$ cat src/rtl/simple_cpu_pkg.sv
// Shared constants and loader state encoding
// for the simple CPU register-file helpers.
package simple_cpu_pkg;

  localparam int CPU_DATA_W   = 8;
  localparam int CPU_ADDR_W   = 3;
  localparam int CPU_NUM_REGS = 8;

  typedef enum logic [2:0] {
    S_IDLE,
    S_LOAD,
    S_FLUSH,
    S_VERIFY,
    S_DONE
  } ldr_state_t;

endpackage

$ cat src/rtl/xor_checksum.sv
// Byte-wide XOR accumulator; clear has priority
// over enable so a restart never folds in stale data.
module xor_checksum
  import simple_cpu_pkg::*;
#(
  parameter int W = CPU_DATA_W
) (
  input  logic         clk,
  input  logic         reset,
  input  logic         clear,
  input  logic         en,
  input  logic [W-1:0] din,
  output logic [W-1:0] sum
);

  logic [W-1:0] r_sum;

  always_ff @(posedge clk) begin
    if (reset || clear) begin
      r_sum <= '0;
    end else if (en) begin
      r_sum <= r_sum ^ din;
    end
  end

  assign sum = r_sum;

endmodule

$ cat src/rtl/reg_file_loader.sv
// Streams bytes into consecutive register-file entries.
// Readback check enabled by REG_FILE_LOADER_VERIFY_EN.
module reg_file_loader
  import simple_cpu_pkg::*;
#(
  parameter int DATA_W   = CPU_DATA_W,
  parameter int ADDR_W   = CPU_ADDR_W,
  parameter int NUM_REGS = CPU_NUM_REGS
) (
  input  logic              clk,
  input  logic              reset,
  input  logic              start,
  input  logic [ADDR_W-1:0] base_addr,
  input  logic [ADDR_W:0]   count,
  input  logic              s_valid,
  input  logic [DATA_W-1:0] s_data,
  output logic              s_ready,
  output logic [DATA_W-1:0] rf_in,
  output logic [ADDR_W-1:0] rf_inaddress,
  output logic              rf_write,
  output logic [ADDR_W-1:0] rf_rdaddress,
  input  logic [DATA_W-1:0] rf_rddata,
  output logic              busy,
  output logic              done,
  output logic              error
);

  localparam int CW = ADDR_W + 1;
  localparam logic [CW-1:0] MAXC = CW'(NUM_REGS);

  function automatic logic [ADDR_W-1:0] add_wrap(
    input logic [ADDR_W-1:0] a,
    input logic [CW-1:0]     b
  );
    int s;
    s = (int'(a) + int'(b)) % NUM_REGS;
    return ADDR_W'(s);
  endfunction

  ldr_state_t        r_state;
  ldr_state_t        w_nxt;
  logic [ADDR_W-1:0] r_ptr;
  logic [CW-1:0]     r_rem;
  logic [DATA_W-1:0] r_wdata;
  logic [ADDR_W-1:0] r_waddr;
  logic              r_wen;
  logic [CW-1:0]     w_clamp;
  logic              w_start;
  logic              w_beat;
  logic [DATA_W-1:0] w_ld_sum;

  assign w_clamp = (count > MAXC) ? MAXC : count;
  assign w_start = (r_state == S_IDLE) && start;
  assign s_ready = (r_state == S_LOAD) && (r_rem != '0);
  assign w_beat  = s_valid && s_ready;
  assign busy    = (r_state != S_IDLE);
  assign done    = (r_state == S_DONE);

  assign rf_in        = r_wdata;
  assign rf_inaddress = r_waddr;
  assign rf_write     = r_wen;

  xor_checksum #(.W(DATA_W)) u_ld_sum (
    .clk   (clk),
    .reset (reset),
    .clear (w_start),
    .en    (w_beat),
    .din   (s_data),
    .sum   (w_ld_sum)
  );

`ifdef REG_FILE_LOADER_VERIFY_EN
  logic [ADDR_W-1:0] r_base;
  logic [CW-1:0]     r_cnt;
  logic [CW-1:0]     r_vcnt;
  logic              r_err;
  logic [DATA_W-1:0] w_rb_sum;
  logic              w_vlast;

  assign w_vlast = (r_state == S_VERIFY) &&
                   (r_vcnt == r_cnt);

  // Sample lags the driven address by one cycle.
  xor_checksum #(.W(DATA_W)) u_rb_sum (
    .clk   (clk),
    .reset (reset),
    .clear (w_start),
    .en    ((r_state == S_VERIFY) &&
            (r_vcnt != '0)),
    .din   (rf_rddata),
    .sum   (w_rb_sum)
  );

  always_ff @(posedge clk) begin
    if (reset) begin
      r_base <= '0;
      r_cnt  <= '0;
      r_vcnt <= '0;
      r_err  <= 1'b0;
    end else begin
      if (w_start) begin
        r_base <= base_addr;
        r_cnt  <= w_clamp;
        r_err  <= 1'b0;
      end
      if (r_state == S_VERIFY) begin
        r_vcnt <= r_vcnt + CW'(1);
      end else begin
        r_vcnt <= '0;
      end
      if (w_vlast) begin
        r_err <= ((w_rb_sum ^ rf_rddata)
                  != w_ld_sum);
      end
    end
  end

  assign error = r_err;
  assign rf_rdaddress =
    (r_state == S_VERIFY) ?
    add_wrap(r_base, r_vcnt) : '0;
`else
  logic w_unused;
  assign w_unused     = ^{rf_rddata, w_ld_sum};
  assign error        = 1'b0;
  assign rf_rdaddress = '0;
`endif

  always_comb begin
    w_nxt = r_state;
    unique case (r_state)
      S_IDLE: begin
        if (start) begin
          w_nxt = (w_clamp == '0) ?
                  S_DONE : S_LOAD;
        end
      end
      S_LOAD: begin
        if (w_beat && (r_rem == CW'(1))) begin
          w_nxt = S_FLUSH;
        end
      end
      S_FLUSH: begin
`ifdef REG_FILE_LOADER_VERIFY_EN
        w_nxt = S_VERIFY;
`else
        w_nxt = S_DONE;
`endif
      end
`ifdef REG_FILE_LOADER_VERIFY_EN
      S_VERIFY: begin
        if (w_vlast) begin
          w_nxt = S_DONE;
        end
      end
`endif
      S_DONE:  w_nxt = S_IDLE;
      default: w_nxt = S_IDLE;
    endcase
  end

  always_ff @(posedge clk) begin
    if (reset) begin
      r_state <= S_IDLE;
      r_ptr   <= '0;
      r_rem   <= '0;
      r_wdata <= '0;
      r_waddr <= '0;
      r_wen   <= 1'b0;
    end else begin
      r_state <= w_nxt;
      r_wen   <= w_beat;
      if (w_start) begin
        r_ptr <= base_addr;
        r_rem <= w_clamp;
      end
      if (w_beat) begin
        r_wdata <= s_data;
        r_waddr <= r_ptr;
        r_ptr   <= add_wrap(r_ptr, CW'(1));
        r_rem   <= r_rem - CW'(1);
      end
    end
  end

endmodule
$ cat config.mk
export PLATFORM = asap7
export DESIGN_NAME = reg_file_loader
export DESIGN_NICKNAME = d
export VERILOG_FILES = /design/src/rtl/simple_cpu_pkg.sv /design/src/rtl/xor_checksum.sv /design/src/rtl/reg_file_loader.sv
export SDC_FILE = /design/constraint.sdc
export NUM_CORES = 1
export LEC_CHECK = 0
export BUFFER_PORTS_ARGS = -buffer_cell BUFx2_ASAP7_75t_R
export CELL_PAD_IN_SITES_DETAIL_PLACEMENT = 1
export CELL_PAD_IN_SITES_GLOBAL_PLACEMENT = 2
export CORE_ASPECT_RATIO = 2
export CORE_MARGIN = 1
export CORE_UTILIZATION = 30
export CORNER = BC
export CTS_CLUSTER_DIAMETER = 25
export CTS_CLUSTER_SIZE = 20
export DETAILED_ROUTE_END_ITERATION = 10
export GPL_TIMING_DRIVEN = 0
export HOLD_SLACK_MARGIN = 10.0
export PLACE_DENSITY_LB_ADDON = 0.1
export SLEW_MARGIN = 20
export SYNTH_ARGS = -nofsm -noshare
export SYNTH_HDL_FRONTEND = slang
export SYNTH_HIERARCHICAL = 1
export SYNTH_MINIMUM_KEEP_SIZE = 0
export SYNTH_SLANG_ARGS = --single-unit
export TNS_END_PERCENT = 20
$ cat constraint.sdc
# times in ps, capacitances in fF
create_clock -name clk -period 190 [get_ports clk]
set_input_delay 9.5 -clock clk [delete_from_list [all_inputs] [get_ports clk]]
set_output_delay 9.5 -clock clk [all_outputs]
set_load 1 [all_outputs]
$ cat asap7_excerpts/config.mk
# Some lines of asap7/config.mk
# A value set with ?= is a default, which the design's own settings replace.
export DONT_USE_CELLS          = *x1p*_ASAP7* *xp*_ASAP7*
export DONT_USE_CELLS          += SDF* ICG*
export PLACE_DENSITY ?= 0.60
export MIN_ROUTING_LAYER       ?= M2
export MIN_CLK_ROUTING_LAYER   ?= M4
export MAX_ROUTING_LAYER       ?= M7
$ cat asap7_excerpts/tech.lef
# Some lines of asap7/lef/asap7_tech_1x_201209.lef
LAYER M2
  TYPE ROUTING ;
  DIRECTION HORIZONTAL ;
  WIDTH 0.018 ;
  PITCH 0.045 0.036 ;
END M2
LAYER M3
  TYPE ROUTING ;
  DIRECTION VERTICAL ;
  PITCH 0.036 ;
  WIDTH 0.018 ;
END M3
LAYER M4
  TYPE ROUTING ;
  DIRECTION HORIZONTAL ;
  PITCH 0.048 ;
  WIDTH 0.024 ;
END M4
LAYER M5
  TYPE ROUTING ;
  DIRECTION VERTICAL ;
  PITCH 0.048 ;
  WIDTH 0.024 ;
END M5
LAYER M6
  TYPE ROUTING ;
  DIRECTION HORIZONTAL ;
  PITCH 0.064 ;
  WIDTH 0.032 ;
END M6
LAYER M7
  TYPE ROUTING ;
  DIRECTION VERTICAL ;
  PITCH 0.064 ;
  WIDTH 0.032 ;
  TYPE ROUTING ;
  DIRECTION VERTICAL ;
END M7
# Some lines of asap7/lef/asap7sc7p5t_28_R_1x_220121a.lef
SITE asap7sc7p5t
  CLASS CORE ;
  SIZE 0.054 BY 0.270 ;
END asap7sc7p5t
$ cat asap7_excerpts/setRC.tcl
# Some lines of asap7/setRC.tcl
# kohm/um and fF/um, for estimates until the routed wires are extracted.
set_layer_rc -layer M2 -resistance 4.62311E-02 -capacitance 1.84542E-01
set_layer_rc -layer M3 -resistance 3.63251E-02 -capacitance 1.53955E-01
set_layer_rc -layer M4 -resistance 2.03083E-02 -capacitance 1.89434E-01
set_layer_rc -layer M5 -resistance 1.93005E-02 -capacitance 1.71593E-01
set_layer_rc -layer M6 -resistance 1.18619E-02 -capacitance 1.76146E-01
set_layer_rc -layer M7 -resistance 1.25311E-02 -capacitance 1.47030E-01
set_wire_rc -signal -resistance 3.23151E-02 -capacitance 1.73323E-01
set_wire_rc -clock -resistance 5.13971E-02 -capacitance 1.44549E-01
$ cat asap7_excerpts/cells.lib
/* An excerpt, not the whole library; the values are those that the flow read. It holds, for a
   selection of cell families, the type with the most total area after synthesis of the first run.
   Some cells of the worst setup path after synthesis of the first run are included. Delay tables
   are given for some arcs of that path. Of an arc's conditions, only those that set its delay on
   the path are kept. All files have the units and conditions of the first. Everything else is left
   out. */
/* asap7/lib/NLDM/asap7sc7p5t_AO_RVT_FF_nldm_211120.lib.gz */
library (asap7sc7p5t_AO_RVT_FF_nldm_211120) {
  delay_model : table_lookup;
  capacitive_load_unit (1,ff);
  leakage_power_unit : "1pW";
  time_unit : "1ps";
  voltage_unit : "1V";
  nom_temperature : 0;
  nom_voltage : 0.77;
  operating_conditions (PVT_0P77V_0C) {
    process : 1;
    temperature : 0;
    voltage : 0.77;
  }
  lu_table_template (delay_template_7x7_x1) {
    variable_1 : input_net_transition;
    variable_2 : total_output_net_capacitance;
  }
  cell (AO21x1_ASAP7_75t_R) {
    area : 0.08748;
    pin (Y) {
      direction : output;
      function : "(A1 * A2) + (B)";
      max_capacitance : 46.08;
      timing () {
        related_pin : "B";
        timing_sense : positive_unate;
        timing_type : combinational;
        when : "(!A1 * A2)";
        cell_fall (delay_template_7x7_x1) {
          index_1 ("5, 10, 20, 40, 80, 160, 320");
          index_2 ("0.72, 1.44, 2.88, 5.76, 11.52, 23.04, 46.08");
          values ( \
            "14.9859, 17.1689, 20.9613, 27.8794, 41.2786, 67.9014, 121.083", \
            "16.1007, 18.2854, 22.0666, 28.9953, 42.4014, 69.0261, 122.209", \
            "18.1893, 20.3957, 24.1997, 31.1317, 44.5267, 71.1549, 124.335", \
            "21.4145, 23.7052, 27.5874, 34.5734, 48.0512, 74.688, 127.859", \
            "26.231, 28.6314, 32.6428, 39.769, 53.2913, 80.0352, 133.199", \
            "33.7709, 36.3984, 40.5847, 47.8101, 61.3779, 88.0961, 141.433", \
            "45.2899, 48.1824, 52.787, 60.49, 74.245, 101.124, 154.347" \
          );
        }
      }
    }
    pin (A1) {
      direction : input;
      capacitance : 0.620008;
    }
    pin (A2) {
      direction : input;
      capacitance : 0.634173;
    }
    pin (B) {
      direction : input;
      capacitance : 0.634463;
    }
  }
}
/* asap7/lib/NLDM/asap7sc7p5t_INVBUF_RVT_FF_nldm_220122.lib.gz */
library (asap7sc7p5t_INVBUF_RVT_FF_nldm_211120) {
  lu_table_template (delay_template_7x7_x1) {
    variable_1 : input_net_transition;
    variable_2 : total_output_net_capacitance;
  }
  cell (BUFx6f_ASAP7_75t_R) {
    area : 0.1458;
    pin (Y) {
      direction : output;
      function : "A";
      max_capacitance : 184.32;
      timing () {
        related_pin : "A";
        timing_sense : positive_unate;
        timing_type : combinational;
        cell_fall (delay_template_7x7_x1) {
          index_1 ("5, 10, 20, 40, 80, 160, 320");
          index_2 ("2.88, 5.76, 11.52, 23.04, 46.08, 92.16, 184.32");
          values ( \
            "11.6621, 13.293, 16.0337, 20.8956, 30.1405, 48.369, 84.7359", \
            "13.3651, 14.9841, 17.745, 22.5971, 31.841, 50.0699, 86.4332", \
            "16.4406, 18.0847, 20.795, 25.6444, 34.9128, 53.1437, 89.5148", \
            "20.8547, 22.59, 25.426, 30.38, 39.6808, 57.9089, 94.2168", \
            "27.0463, 28.9333, 31.9833, 37.1106, 46.4456, 64.7215, 101.006", \
            "35.7222, 37.8226, 41.1084, 46.4533, 55.8543, 74.0139, 110.301", \
            "48.2373, 50.5824, 54.2681, 60.1279, 69.7688, 87.9994, 124.265" \
          );
        }
      }
    }
    pin (A) {
      direction : input;
      capacitance : 1.33316;
    }
  }
  cell (INVx1_ASAP7_75t_R) {
    area : 0.04374;
    leakage_power () {
      value : 32.6162;
    }
    pin (Y) {
      direction : output;
      function : "!A";
      max_capacitance : 46.08;
    }
    pin (A) {
      direction : input;
      capacitance : 0.683716;
    }
  }
}
/* asap7/lib/NLDM/asap7sc7p5t_OA_RVT_FF_nldm_211120.lib.gz */
library (asap7sc7p5t_OA_RVT_FF_nldm_211120) {
  cell (OA211x2_ASAP7_75t_R) {
    area : 0.11664;
    leakage_power () {
      value : 109.87;
    }
    pin (Y) {
      direction : output;
      function : "(A1 * B * C) + (A2 * B * C)";
      max_capacitance : 92.16;
    }
    pin (A1) {
      direction : input;
      capacitance : 0.541166;
    }
    pin (A2) {
      direction : input;
      capacitance : 0.570419;
    }
    pin (B) {
      direction : input;
      capacitance : 0.437017;
    }
    pin (C) {
      direction : input;
      capacitance : 0.447261;
    }
  }
}
/* asap7/lib/NLDM/asap7sc7p5t_SIMPLE_RVT_FF_nldm_211120.lib.gz */
library (asap7sc7p5t_SIMPLE_RVT_FF_nldm_250407) {
  cell (OR2x4_ASAP7_75t_R) {
    area : 0.11664;
    cell_leakage_power : 186.382;
    leakage_power () {
      value : 186.382;
    }
    pin (Y) {
      direction : output;
      function : "(A) + (B)";
      max_capacitance : 184.32;
    }
    pin (A) {
      direction : input;
      capacitance : 0.573016;
    }
    pin (B) {
      direction : input;
      capacitance : 0.571923;
    }
  }
}
/* asap7/lib/NLDM/asap7sc7p5t_SEQ_RVT_FF_nldm_220123.lib */
library (asap7sc7p5t_SEQ_RVT_FF_nldm_220123) {
  cell (DFFHQNx1_ASAP7_75t_R) {
    area : 0.2916;
    leakage_power () {
      value : 150.698;
    }
    pin (QN) {
      direction : output;
      function : "IQN";
      max_capacitance : 46.08;
    }
    pin (CLK) {
      direction : input;
      capacitance : 0.52201;
    }
    pin (D) {
      direction : input;
      capacitance : 0.62135;
    }
    ff (IQN,IQNN) {
      clocked_on : "CLK";
      next_state : "!D";
    }
  }
}
; ---- Yosys cells after proc, flatten, opt, wreduce, memory -nomap -nowiden
; Index checks and enable logic that the tools add are counted.
[classes]
n_addsub = 2
mul = 0
n_div = 0
n_lt_le_gt_ge = 1
n_eq_ne = 6
n_shift = 0
n_mux = 9
n_bitwise = 0
reduce_logical = 10
[op_table]
columns = cell, count
row1 = 3-bit two-way mux, 5
row2 = 4-bit two-way mux, 3
row3 = 3-bit case mux with 3 select lines, 1
row4 = 4-bit by 1-bit equality test with 1-bit output (second input constant), 1
row5 = 4-bit > comparator (second input constant), 1
row6 = 1-bit logical AND, 4
row7 = 4-bit logical NOT, 1
row8 = 4-bit nonzero test, 1
row9 = 4-bit by 1-bit subtractor with 4-bit output (second input constant), 1
row10 = 3-bit by 1-bit adder with 3-bit output (second input constant), 1
row11 = 3-bit by 1-bit equality test with 1-bit output (second input constant), 1
row12 = 3-bit by 2-bit equality test with 1-bit output (second input constant), 1
row13 = 3-bit equality test (second input constant), 1
row14 = 3-bit logical NOT, 1
row15 = 3-bit nonzero test, 1
row16 = 2-bit by 1-bit inequality test with 1-bit output (second input constant), 1
row17 = 2-bit inequality test (second input constant), 1
row18 = 2-bit AND reduction, 1
row19 = 2-bit nonzero test, 1
[totals]
reg_bits = 22
latch_bits = 0
ramBits = 0
rom_bits = 0
input_bits = 27
word_cells = 34
n_memories = 0

; ---- Depth between registers and ports, before layout
; Gate-level depths: netlist of the first run.
[depth]
depth_word = 6
mapped_depth = 7
ltp_nobuf = 5

; ---- Least setup slack after synthesis of the first run
; OpenSTA, ideal clock, no wires.
[synth_timing]
kind = reg-to-reg
startpoint = register r_rem[0]
endpoint = register r_rem[2]
setup_ps = 14.5
arrival_time_ps = 168.1
t_required_ps = 175.5
slack_ps = 7.3
path_stages_with_launch = 8
synth_period_minus_slack_ps = 182.7
cell_sequence = DFFHQNx1 > AND4x1 > OR5x1 > BUFx6f > BUFx12f > AO21x1 > AO21x1 > AOI21x1
[synth_between]
elab_chain_len = 4
elab_cells_between_ends = 6
classes_between = add/sub (1) / mux (1) / reduce/logical (4)
[synth_rtl]
columns = element, line_no
row1 = from (decl), reg_file_loader.sv:43  ; logic [CW-1:0] r_rem;
row2 = from (signal assigned), reg_file_loader.sv:175  ; r_rem <= w_clamp;
row3 = from (signal assigned), reg_file_loader.sv:181  ; r_rem <= r_rem - CW'(1);
row4 = "parallel branches: the longest is 4 deep, another holds 4-bit by 1-bit subtractor with 4-bit output", n/a
; Parallel ways; which one is timed is not known.
; A chain may end at the register's enable or synchronous reset.

; ---- Final worst setup path of the first run
[layout_timing]
startpoint = register r_rem[2]
endpoint = register r_ptr[0]
[layout_between]
elab_chain_len = 4
elab_cells_between_ends = 5
classes_between = mux (1) / reduce/logical (4)
[layout_rtl]
columns = element, line_no
row1 = 4-bit nonzero test *, reg_file_loader.sv:54  ; assign s_ready = (r_state == S_LOAD) && (r_rem != '0);
row2 = 1-bit logical AND *, reg_file_loader.sv:54
row3 = 1-bit logical AND *, reg_file_loader.sv:55  ; assign w_beat = s_valid && s_ready;
row4 = 3-bit two-way mux or 2-bit nonzero test (tied branches), n/a
row5 = to (signal assigned), reg_file_loader.sv:174  ; r_ptr <= base_addr;
row6 = to (signal assigned), reg_file_loader.sv:180  ; r_ptr <= add_wrap(r_ptr, CW'(1));
row7 = to (decl), reg_file_loader.sv:42  ; logic [ADDR_W-1:0] r_ptr;
; Mark *: on every way between the ends. The rest lies on a longest branch, timed or not.

; ---- The excerpt's cells in the synthesized netlist of the first run
[synth_cell_usage]
columns = lib_cell, count, total_area_um2
row1 = DFFHQNx1, 22, 6.415
row2 = OA211x2, 10, 1.166
row3 = INVx1, 23, 1.006
row4 = OR2x4, 7, 0.816
row5 = AO21x1, 2, 0.175
row6 = BUFx6f, 1, 0.146
row7 = types not in the excerpt (22), 61, 6.138
row8 = total, 126, 15.863

; ---- Cell delays on the worst setup path before layout of the first run
; OpenSTA, ideal clock, no wires.
[synth_path_start]
kind = reg-to-reg
launch_clock_arrival_ps = 0.0
[synth_path_arcs]
columns = lib_cell, pins, edge_in_out, input_slew_ps, fanout, load_cap_fF, arc_delay_ps
row1 = DFFHQNx1, CLK -> QN, rise -> fall, 0.0, 7, 4.67, 45.5
row2 = AND4x1, A -> Y, fall -> fall, 33.1, 1, 0.56, 16.2
row3 = OR5x1, E -> Y, fall -> fall, 6.1, 1, 1.33, 34.4
row4 = BUFx6f, A -> Y, fall -> fall, 14.9, 10, 8.28, 17.7
row5 = BUFx12f, A -> Y, fall -> fall, 10.6, 10, 9.99, 15.3
row6 = AO21x1, B -> Y, fall -> fall, 8.6, 1, 0.63, 15.5
row7 = AO21x1, A2 -> Y, fall -> fall, 7.5, 1, 1.24, 15.8
row8 = AOI21x1, A1 -> Y, fall -> rise, 9.9, 1, 0.62, 7.7
[synth_capture]
arrival_time_ps = 168.1
t_required_ps = 175.5
slack_ps = 7.3

==> results of run 1 <==
[layout by cell type, fill, tap and decap left out, types with 2 or more instances in the layout]
master    Yosys  final
INVx1        23     23
TIELOx1       1      4
OA211x2      10     10
BUFx3         0      6
BUFx2         7     61
OR2x4         7      7
AO32x1        2      2
AND3x1        7      7
NAND2x1       5      5
NOR2x1        7      7
AND2x2        4      4
OA21x2        6      6
OR3x1         2      2
AOI21x1       3      3
AND4x1        5      5
AOI22x1       2      2
DFFHQNx1     22     19
DFFHQNx2      0      3
AO21x1        2      2
[layer usage]
metal  wire length [um]  GRT usage [%]
M2                  132          10.64
M3                  218          13.76
M5                   16          2.004
M4                   25          1.396
M7                    0              0
M6                    0              0
[logic make-up after synthesis]
family | after synthesis | synth area share, %
buffers and inverters | 32 | 12.13
AOI/OAI and AO/OA | 29 | 21.42
other | 1 | 0.2757
and+or+nand+nor | 42 | 25.74
DFF | 22 | 40.44
[through the flow]
stage	cells	hold WS (ps)	instance area (um2)	setup TNS, ps
floorplan	129	8.962	15.99	0
global placement	235	26.11	20.48	-5.185
detailed placement	235	26.94	20.48	-5.586
CTS	259	10.31	22.29	0
global route	262	10.59	22.39	-0.3691
finish	262	11.47	22.39	0
[power by group through the flow]
stage / Combinational (mW) / Clock (mW) / Sequential [mW]
finish: 0.0976 / 0.0742 / 0.197
global route: 0.103 / 0.0805 / 0.198
CTS: 0.0969 / 0.0764 / 0.198
detailed placement: 0.0855 / 0 / 0.205
global placement: 0.0849 / 0 / 0.205
floorplan: 0.0626 / 0 / 0.204
[repair_timing]
action                                  4_1_cts  5_1_grt
setup buffers                                 2        3
hold buffers                                 19        0
endpoints found under the setup margin        2        2
gates cloned                                  0        1
pin swaps                                     0        2
resized for setup                             2        2
hold endpoints to repair                     13        0
[worst max-delay path, cell delays in order, from the launching register on]
cell,delay [ps]
DFFHQNx1,48
AND4x1,18
OR5x1,37
BUFx6f,20
NOR2x1,16
AO221x1,18
AND2x2,14
[cell usage after synthesis, types with 2 or more instances]
cell type  count
OR3x1          2
AOI21x1        3
DFFHQNx1      22
AND3x1         7
AOI22x1        2
OA211x2       10
NOR2x1         7
AND2x2         4
INVx1         23
BUFx2          7
AND4x1         5
AO21x1         2
OR2x4          7
AO32x1         2
NAND2x1        5
OA21x2         6
[registers in the layout, indices dropped and copies added, names as in the netlist]
| register | flops |
|---|---|
| rf_inaddress | 3 |
| rf_in | 8 |
| r_ptr | 3 |
| r_rem | 4 |
| r_state | 3 |
| rf_write | 1 |
[final timing paths]
| check | endpoint | slack, ps | from |
|---|---|---|---|
| worst max register to register | r_ptr[0] | 7 | r_rem[2] |
| worst min-delay path | r_ptr[1] | 11 | base_addr[1] |
| worst max-delay path | r_ptr[0] | 7 | r_rem[2] |
| worst min register to register | rf_inaddress[0] | 42 | rf_inaddress[0] |
[cell type report]
cell class	instances	area share (%)
multi-input cells	71	33.40
inverters	23	4.492
well taps	74	9.635
tie cells	4	0.7812
plain buffers	8	2.995
flip-flops and latches	22	28.84
clock buffers	3	0.9766
repair buffers	57	18.88
==> impl_metrics.ini, run 1 <==
[clock_tree]
worstSkewPairLatency_ps = 36
clkSlewWorstSetupHoldPaths_ps = 28
clockBufferDepth = 2
numCtsBuffers = 3
ctsRootBufferMaster = BUFx2
cts.sinks = 22
cts_max_level = 1
cts_tree = built

[sta]
worst_pin_slew_ps = 46.06
finalCriticalPeriod_ps = 183.1
finClkSkew_ps = 3.895
setup_violations = 0
setup_ws_ps = 6.878
fmax_ghz = 5.461
slew_headroom_pct = 85.61
hold_viol_final = 0
fin_crit_sh_pct = 96.38
drv_slew = 0

[logic_synthesis]
ys_ff_latch = 22
synth_top_area_share_pct = 40.44
syn_area_per_cell_um2 = 0.1259
synthCells = 126
synth_top_flop_cell = DFFHQNx1
yosysUniqueCellTypes = 28
ys_warn_count = 32
ys_async_sr_fraction_pct = 0
ys_seq_area_share_pct = 40.44
synth_top_area_cell = DFFHQNx1
syn_area_um2 = 15.86
synthTopCellsByArea = DFFHQNx1, OA211x2, INVx1

[layout]
drive_gt1_share_pct = 53.19
fin_nets = 217
register_area_um2 = 6.459
fin_util_pct = 44.16
syn_to_final_growth_pct = 41.18
multi_input_area_um2 = 7.480
n_antenna_cell = 0
fillCellCount = 365

[worst_setup_path]
crit_type = flip-flop to flip-flop
arrival_ps = 211
crit_path_max_fanout = 14
rr_worst_depth = 6
start_kind = flip-flop
critPathRequiredTime_ps = 218
endpoint_kind = flip-flop

[worst_hold_path]
whs_path_depth = 5
hold_class = primary input to flip-flop

[power]
clkPwrFrac_pct = 20.1
power.share.sequential_pct = 53.4
leakage_nw = 14.55
total_power_uw = 368.9
combPwrFrac_pct = 26.5
powerDensity_nw_per_um2 = 16470
sw_frac_of_total_pct = 28.30
irDropWorstVdd_uv = 5617
internal_power_uw = 264.5
power.switching_uw = 104.4

[grt]
grt_first_pass_wirelength_um = 657
gr-total-overflow = 0
grt_pass1_vias = 1417
grt_usage_pct = 5.822
grt_start_max_net_pins = 12

[drt]
wl_per_cell_um = 1.500
drcViolationCount = 0
ant_nets = 0
num_vias = 1294
routed_wirelength_um = 393
detail_route.vias_per_cell = 4.939
dr.pass1.iters = 4
first_iter_violations = 19

[floorplan]
fp.coreArea_um2 = 50.71
initial_utilization_pct = 31.28
rows = 37
die-area_um2 = 87.71
die-width_um = 7.141
io_pins = 46
fp.dieH_um = 12.28

[placement]
hpwlAfterDp_um = 301.8
portBuffers = 32
place_congestion = 0.4891
place_ws_ps = -3.677

[flow_run]
maxCapViolations = 0

[outcome]
run_status = complete, no violations
No activity file was read; power rests on OpenSTA's default activity.
==> run 2, diff against run 1 <==
BUFFER_PORTS_ARGS = -buffer_cell BUFx4_ASAP7_75t_R   (was -buffer_cell BUFx2_ASAP7_75t_R)
==> impl_metrics.ini, run 2 (synthesis results as in run 1) <==
[sta]
setup_violations = 0
finClkSkew_ps = 3.278
fmax_ghz = 5.396
drv_slew = 0
rsz0062_at_grt = yes
hold_viol_final = 0
worst_pin_slew_ps = 45.51
slew_headroom_pct = 85.78
finalCriticalPeriod_ps = 185.3
fin_crit_sh_pct = 97.54
setup_ws_ps = 4.669

[drt]
first_iter_violations = 8
num_vias = 1255
detail_route.vias_per_cell = 4.864
routed_wirelength_um = 392
ant_nets = 0
drcViolationCount = 0
dr.pass1.iters = 3
wl_per_cell_um = 1.519

[layout]
fin_nets = 213
final_common_cell = BUFx4
syn_to_final_growth_pct = 46.97
fin_util_pct = 45.97
drive_gt1_share_pct = 52.17
n_antenna_cell = 0
layout_common_cells = BUFx4, BUFx2, INVx1
largest_reg_flops = 8

[worst_setup_path]
max_stage_delay_ps = 53
crit_type = flip-flop to flip-flop
r2r_setup_slack_ps = 5
crit_path_max_fanout = 7
cp_cell_sequence = AND4x1 -> OR5x1 -> BUFx6f -> BUFx12f -> AO21x1 -> AO21x1 -> AOI21x1
arrival_ps = 211
critPathBufInv = 2
crit_family = flip-flops
crit_top_cell = AO21x1
start_kind = flip-flop
slowest_stage = DFFHQNx2
endpoint_kind = flip-flop
critPathRequiredTime_ps = 216

[power]
leakage_nw = 16.09
powerDensity_nw_per_um2 = 16150
irDropWorstVdd_uv = 5496

[clock_tree]
worstSkewPairLatency_ps = 35
clkSlewWorstSetupHoldPaths_ps = 27
ctsRootBufferMaster = BUFx2
numCtsBuffers = 3
cts.sinks = 22
cts_max_level = 1
cts_tree = built
clockBufferDepth = 2

[placement]
place_congestion = 0.4862
portBuffers = 32
hpwlAfterDp_um = 298.7
place_ws_ps = -2.970

[floorplan]
rows = 37
die-width_um = 7.141
fp.coreArea_um2 = 50.71
fp.dieH_um = 12.28
initial_utilization_pct = 31.28
die-area_um2 = 87.71
io_pins = 46

[grt]
grt_first_pass_wirelength_um = 637
grt_usage_pct = 5.718
gr-total-overflow = 0
grt_start_max_net_pins = 12
grt_pass1_vias = 1366

[flow_run]
maxCapViolations = 0

[outcome]
run_status = complete, no violations

[worst_hold_path]
hold_class = primary input to flip-flop
-- run 2: cell count changes in the layout (fill, tap and decap cells not counted), sizes merged --
cell  change
BUF       -4
-- run 2: cell type report --
| cell class | instances | area, um2 |
|---|---|---|
| flip-flops and latches | 22 | 6.459 |
| repair buffers | 52 | 4.884 |
| tie cells | 4 | 0.1750 |
| multi-input cells | 71 | 7.480 |
| clock buffers | 3 | 0.2187 |
| inverters | 23 | 1.006 |
| plain buffers | 9 | 0.9331 |
| well taps | 74 | 2.158 |
| fillers | 365 | 27.40 |
-- run 2: worst paths after layout --
check	startpoint	endpoint	cells past startpoint
min reg2reg	rf_inaddress[0]	rf_inaddress[0]	1
min	s_valid	r_state[0]	4
max reg2reg	r_rem[1]	r_rem[2]	7
max	r_rem[1]	r_rem[2]	7
-- run 2: routing by layer --
layer / vias up / track usage (%) / wire length, um
M1: 533 / - / -
M2: 648 / 10.17 / 129
M3: 56 / 13.65 / 224
M4: 18 / 1.588 / 25
M5: 0 / 1.864 / 13
M6: 0 / 0 / 0
M7: - / 0 / 0
-- run 2: per-stage QoR --
step                power [mW]  instance area (um2)  std cells  hold slack, ps  setup TNS [ps]
detailed placement      0.2996                21.42        235           27.15          -4.673
global route            0.3892                23.31        258           13.58          -1.052
CTS                     0.3785                23.27        258           12.54               0
floorplan               0.2662                15.99        129           8.962               0
global placement        0.2984                21.42        235           26.58          -5.101
finish                  0.3766                23.31        258           13.81               0
-- run 2: repair_timing --
| action | CTS | global route |
|---|---|---|
| gates cloned | 0 | 0 |
| hold buffers | 17 | 0 |
| hold endpoints to repair | 12 | 0 |
| resized for setup | 1 | 3 |
| setup endpoints to repair | 2 | 6 |
| setup buffers | 3 | 0 |
| pin swaps | 2 | 1 |
-- run 2: worst reg2reg max path, stage by stage (launching register included) --
cell and delay (ps):
DFFHQNx2 53, AND4x1 19, OR5x1 31, BUFx6f 17, BUFx12f 16, AO21x1 17
AO21x1 16, AOI21x1 9
-- run 2: where the power goes --
| group | total, mW | internal (mW) | switching [mW] |
|---|---|---|---|
| clock network | 0.0737 | 0.0217 | 0.0519 |
| registers | 0.198 | 0.190 | 0.00823 |
| logic | 0.105 | 0.0610 | 0.0437 |
| total | 0.377 | 0.273 | 0.104 |
==> run 3, diff against run 2 <==
CORE_UTILIZATION = 27   (was 30)
clock period = 170 ps   (was 190 ps; I/O delays follow)
==> impl_metrics.ini, run 3 (synthesis results as in run 1) <==
[outcome]
run_status = complete, but fails checks
violations = negative setup slack

[layout]
syn_to_final_growth_pct = 51.47
multi_input_area_um2 = 7.655
fillCellCount = 391
largest_reg_flops = 8
design_area_um2 = 24.03
n_antenna_cell = 0
fin_util_pct = 42.68
layout_common_cells = BUFx4, BUFx2, INVx1
final_common_cell = BUFx4
drive_gt1_share_pct = 54.50
fin_nets = 217
final_cells = 267
register_area_um2 = 6.459

[worst_setup_path]
crit_type = flip-flop to flip-flop
timing.rr.start = r_rem[1]
crit_path_max_fanout = 8
max_stage_delay_ps = 52
endpoint_kind = flip-flop
arrival_ps = 209
critPathRequiredTime_ps = 197
cp_cell_sequence = AND4x1 -> OR5x1 -> BUFx6f -> BUFx12f -> AO21x1 -> AO21x1 -> AOI21x1
start_kind = flip-flop
cp-startpoint = r_rem[1]
crit_top_cell = AO21x1
slowest_stage = DFFHQNx2

[sta]
hold_viol_final = 0
drv_slew = 0
fin_crit_sh_pct = 107.0
setup_ws_ps = -11.83
worst_pin_slew_ps = 42.51
setup_violations = 16
finalHoldWorstSlack_ps = 12.76
slew_headroom_pct = 86.71
finalCriticalPeriod_ps = 181.8
rsz0062_at_grt = yes
finClkSkew_ps = 2.691
fmax_ghz = 5.500

[flow_run]
maxCapViolations = 0

[drt]
wl_per_cell_um = 1.472
num_vias = 1276
detail_route.vias_per_cell = 4.779
first_iter_violations = 32
routed_wirelength_um = 393
ant_nets = 0
dr.pass1.iters = 4
m2_length_um = 138
drcViolationCount = 0
route.m3.wl_um = 216
m4WireLength_um = 21

[grt]
gr-total-overflow = 0
grt_pass1_vias = 1397
grt_start_max_net_pins = 13
grt_first_pass_wirelength_um = 643
grt_usage_pct = 5.262

[floorplan]
die-width_um = 7.419
fp.dieH_um = 12.84
die-area_um2 = 95.25
initial_utilization_pct = 28.18
fp.coreArea_um2 = 56.29
rows = 39
io_pins = 46

[clock_tree]
ctsRootBufferMaster = BUFx2
clkSlewWorstSetupHoldPaths_ps = 28
worstSkewPairLatency_ps = 36
numCtsBuffers = 3
cts_tree = built
cts_max_level = 1
clockBufferDepth = 2
cts.sinks = 22

[placement]
hpwlAfterDp_um = 298.1
dp.cells = 239
portBuffers = 32
place_congestion = 0.4840
place_area_um2 = 21.55

[worst_hold_path]
hp-start = base_addr[1]
hold_class = primary input to flip-flop

[power]
total_power_uw = 447.0
leakage_nw = 16.76
powerDensity_nw_per_um2 = 18600
irDropWorstVdd_uv = 5503
## run 3: changes by cell type in the layout (fill, tap and decap cells not counted), sizes merged
cell / change
BUF: +5
## run 3: cell type report
class                           instances  share of cell area (%)
Buffer                                  9                   3.884
Clock buffer                            4                   1.396
Inverter                               23                   4.187
Multi-Input combinational cell         71                   31.86
Sequential cell                        22                   26.88
Tap cell                               78                   9.466
Tie cell                                4                  0.7282
Timing Repair Buffer                   56                   21.60
## run 3: per-stage QoR
step | setup slack (ps) | TNS, ps
3_3_place_gp | -22.48 | -227.3
6_report | -11.83 | -107.3
3_5_place_dp | -21.89 | -214.9
2_1_floorplan | -12.40 | -42.69
5_1_grt | -19.25 | -215.9
4_1_cts | -15.41 | -160.1
## run 3: power breakdown
| group | internal, mW | switching, mW |
|---|---|---|
| clock network | 0.0383 | 0.0636 |
| logic | 0.0730 | 0.0516 |
| registers | 0.213 | 0.00807 |
| total | 0.324 | 0.123 |
## run 3: critical path: cells and delay by family, from the launching register on
kind,cells,cell delay (ps)
compound gates,3,40
buf+inv,2,31
flops,1,52
simple gates,2,46
## run 3: layer usage
layer | share of wire (%) | track usage [%] | up-vias
M1 | - | - | 542
M2 | 35 | 9.404 | 656
M3 | 55 | 12.29 | 57
M4 | 5.3 | 1.311 | 21
M5 | 4.1 | 2.248 | 0
M6 | 0 | 0 | 0
M7 | 0 | 0 | -
## run 3: worst paths after layout
check,endpoint,slack [ps],depth (start not counted)
min,r_ptr[1],13,5
max reg2reg,r_rem[2],-12,7
min reg2reg,rf_inaddress[0],43,1
max,r_rem[2],-12,7
## run 3: what timing repair did
| item | in CTS | in global routing |
|---|---|---|
| endpoints found under the hold margin | 12 | 0 |
| pin swaps | 3 | 2 |
| setup buffers | 8 | 0 |
| hold buffers | 16 | 0 |
| setup endpoints to repair | 17 | 19 |
| resized for setup | 5 | 1 |
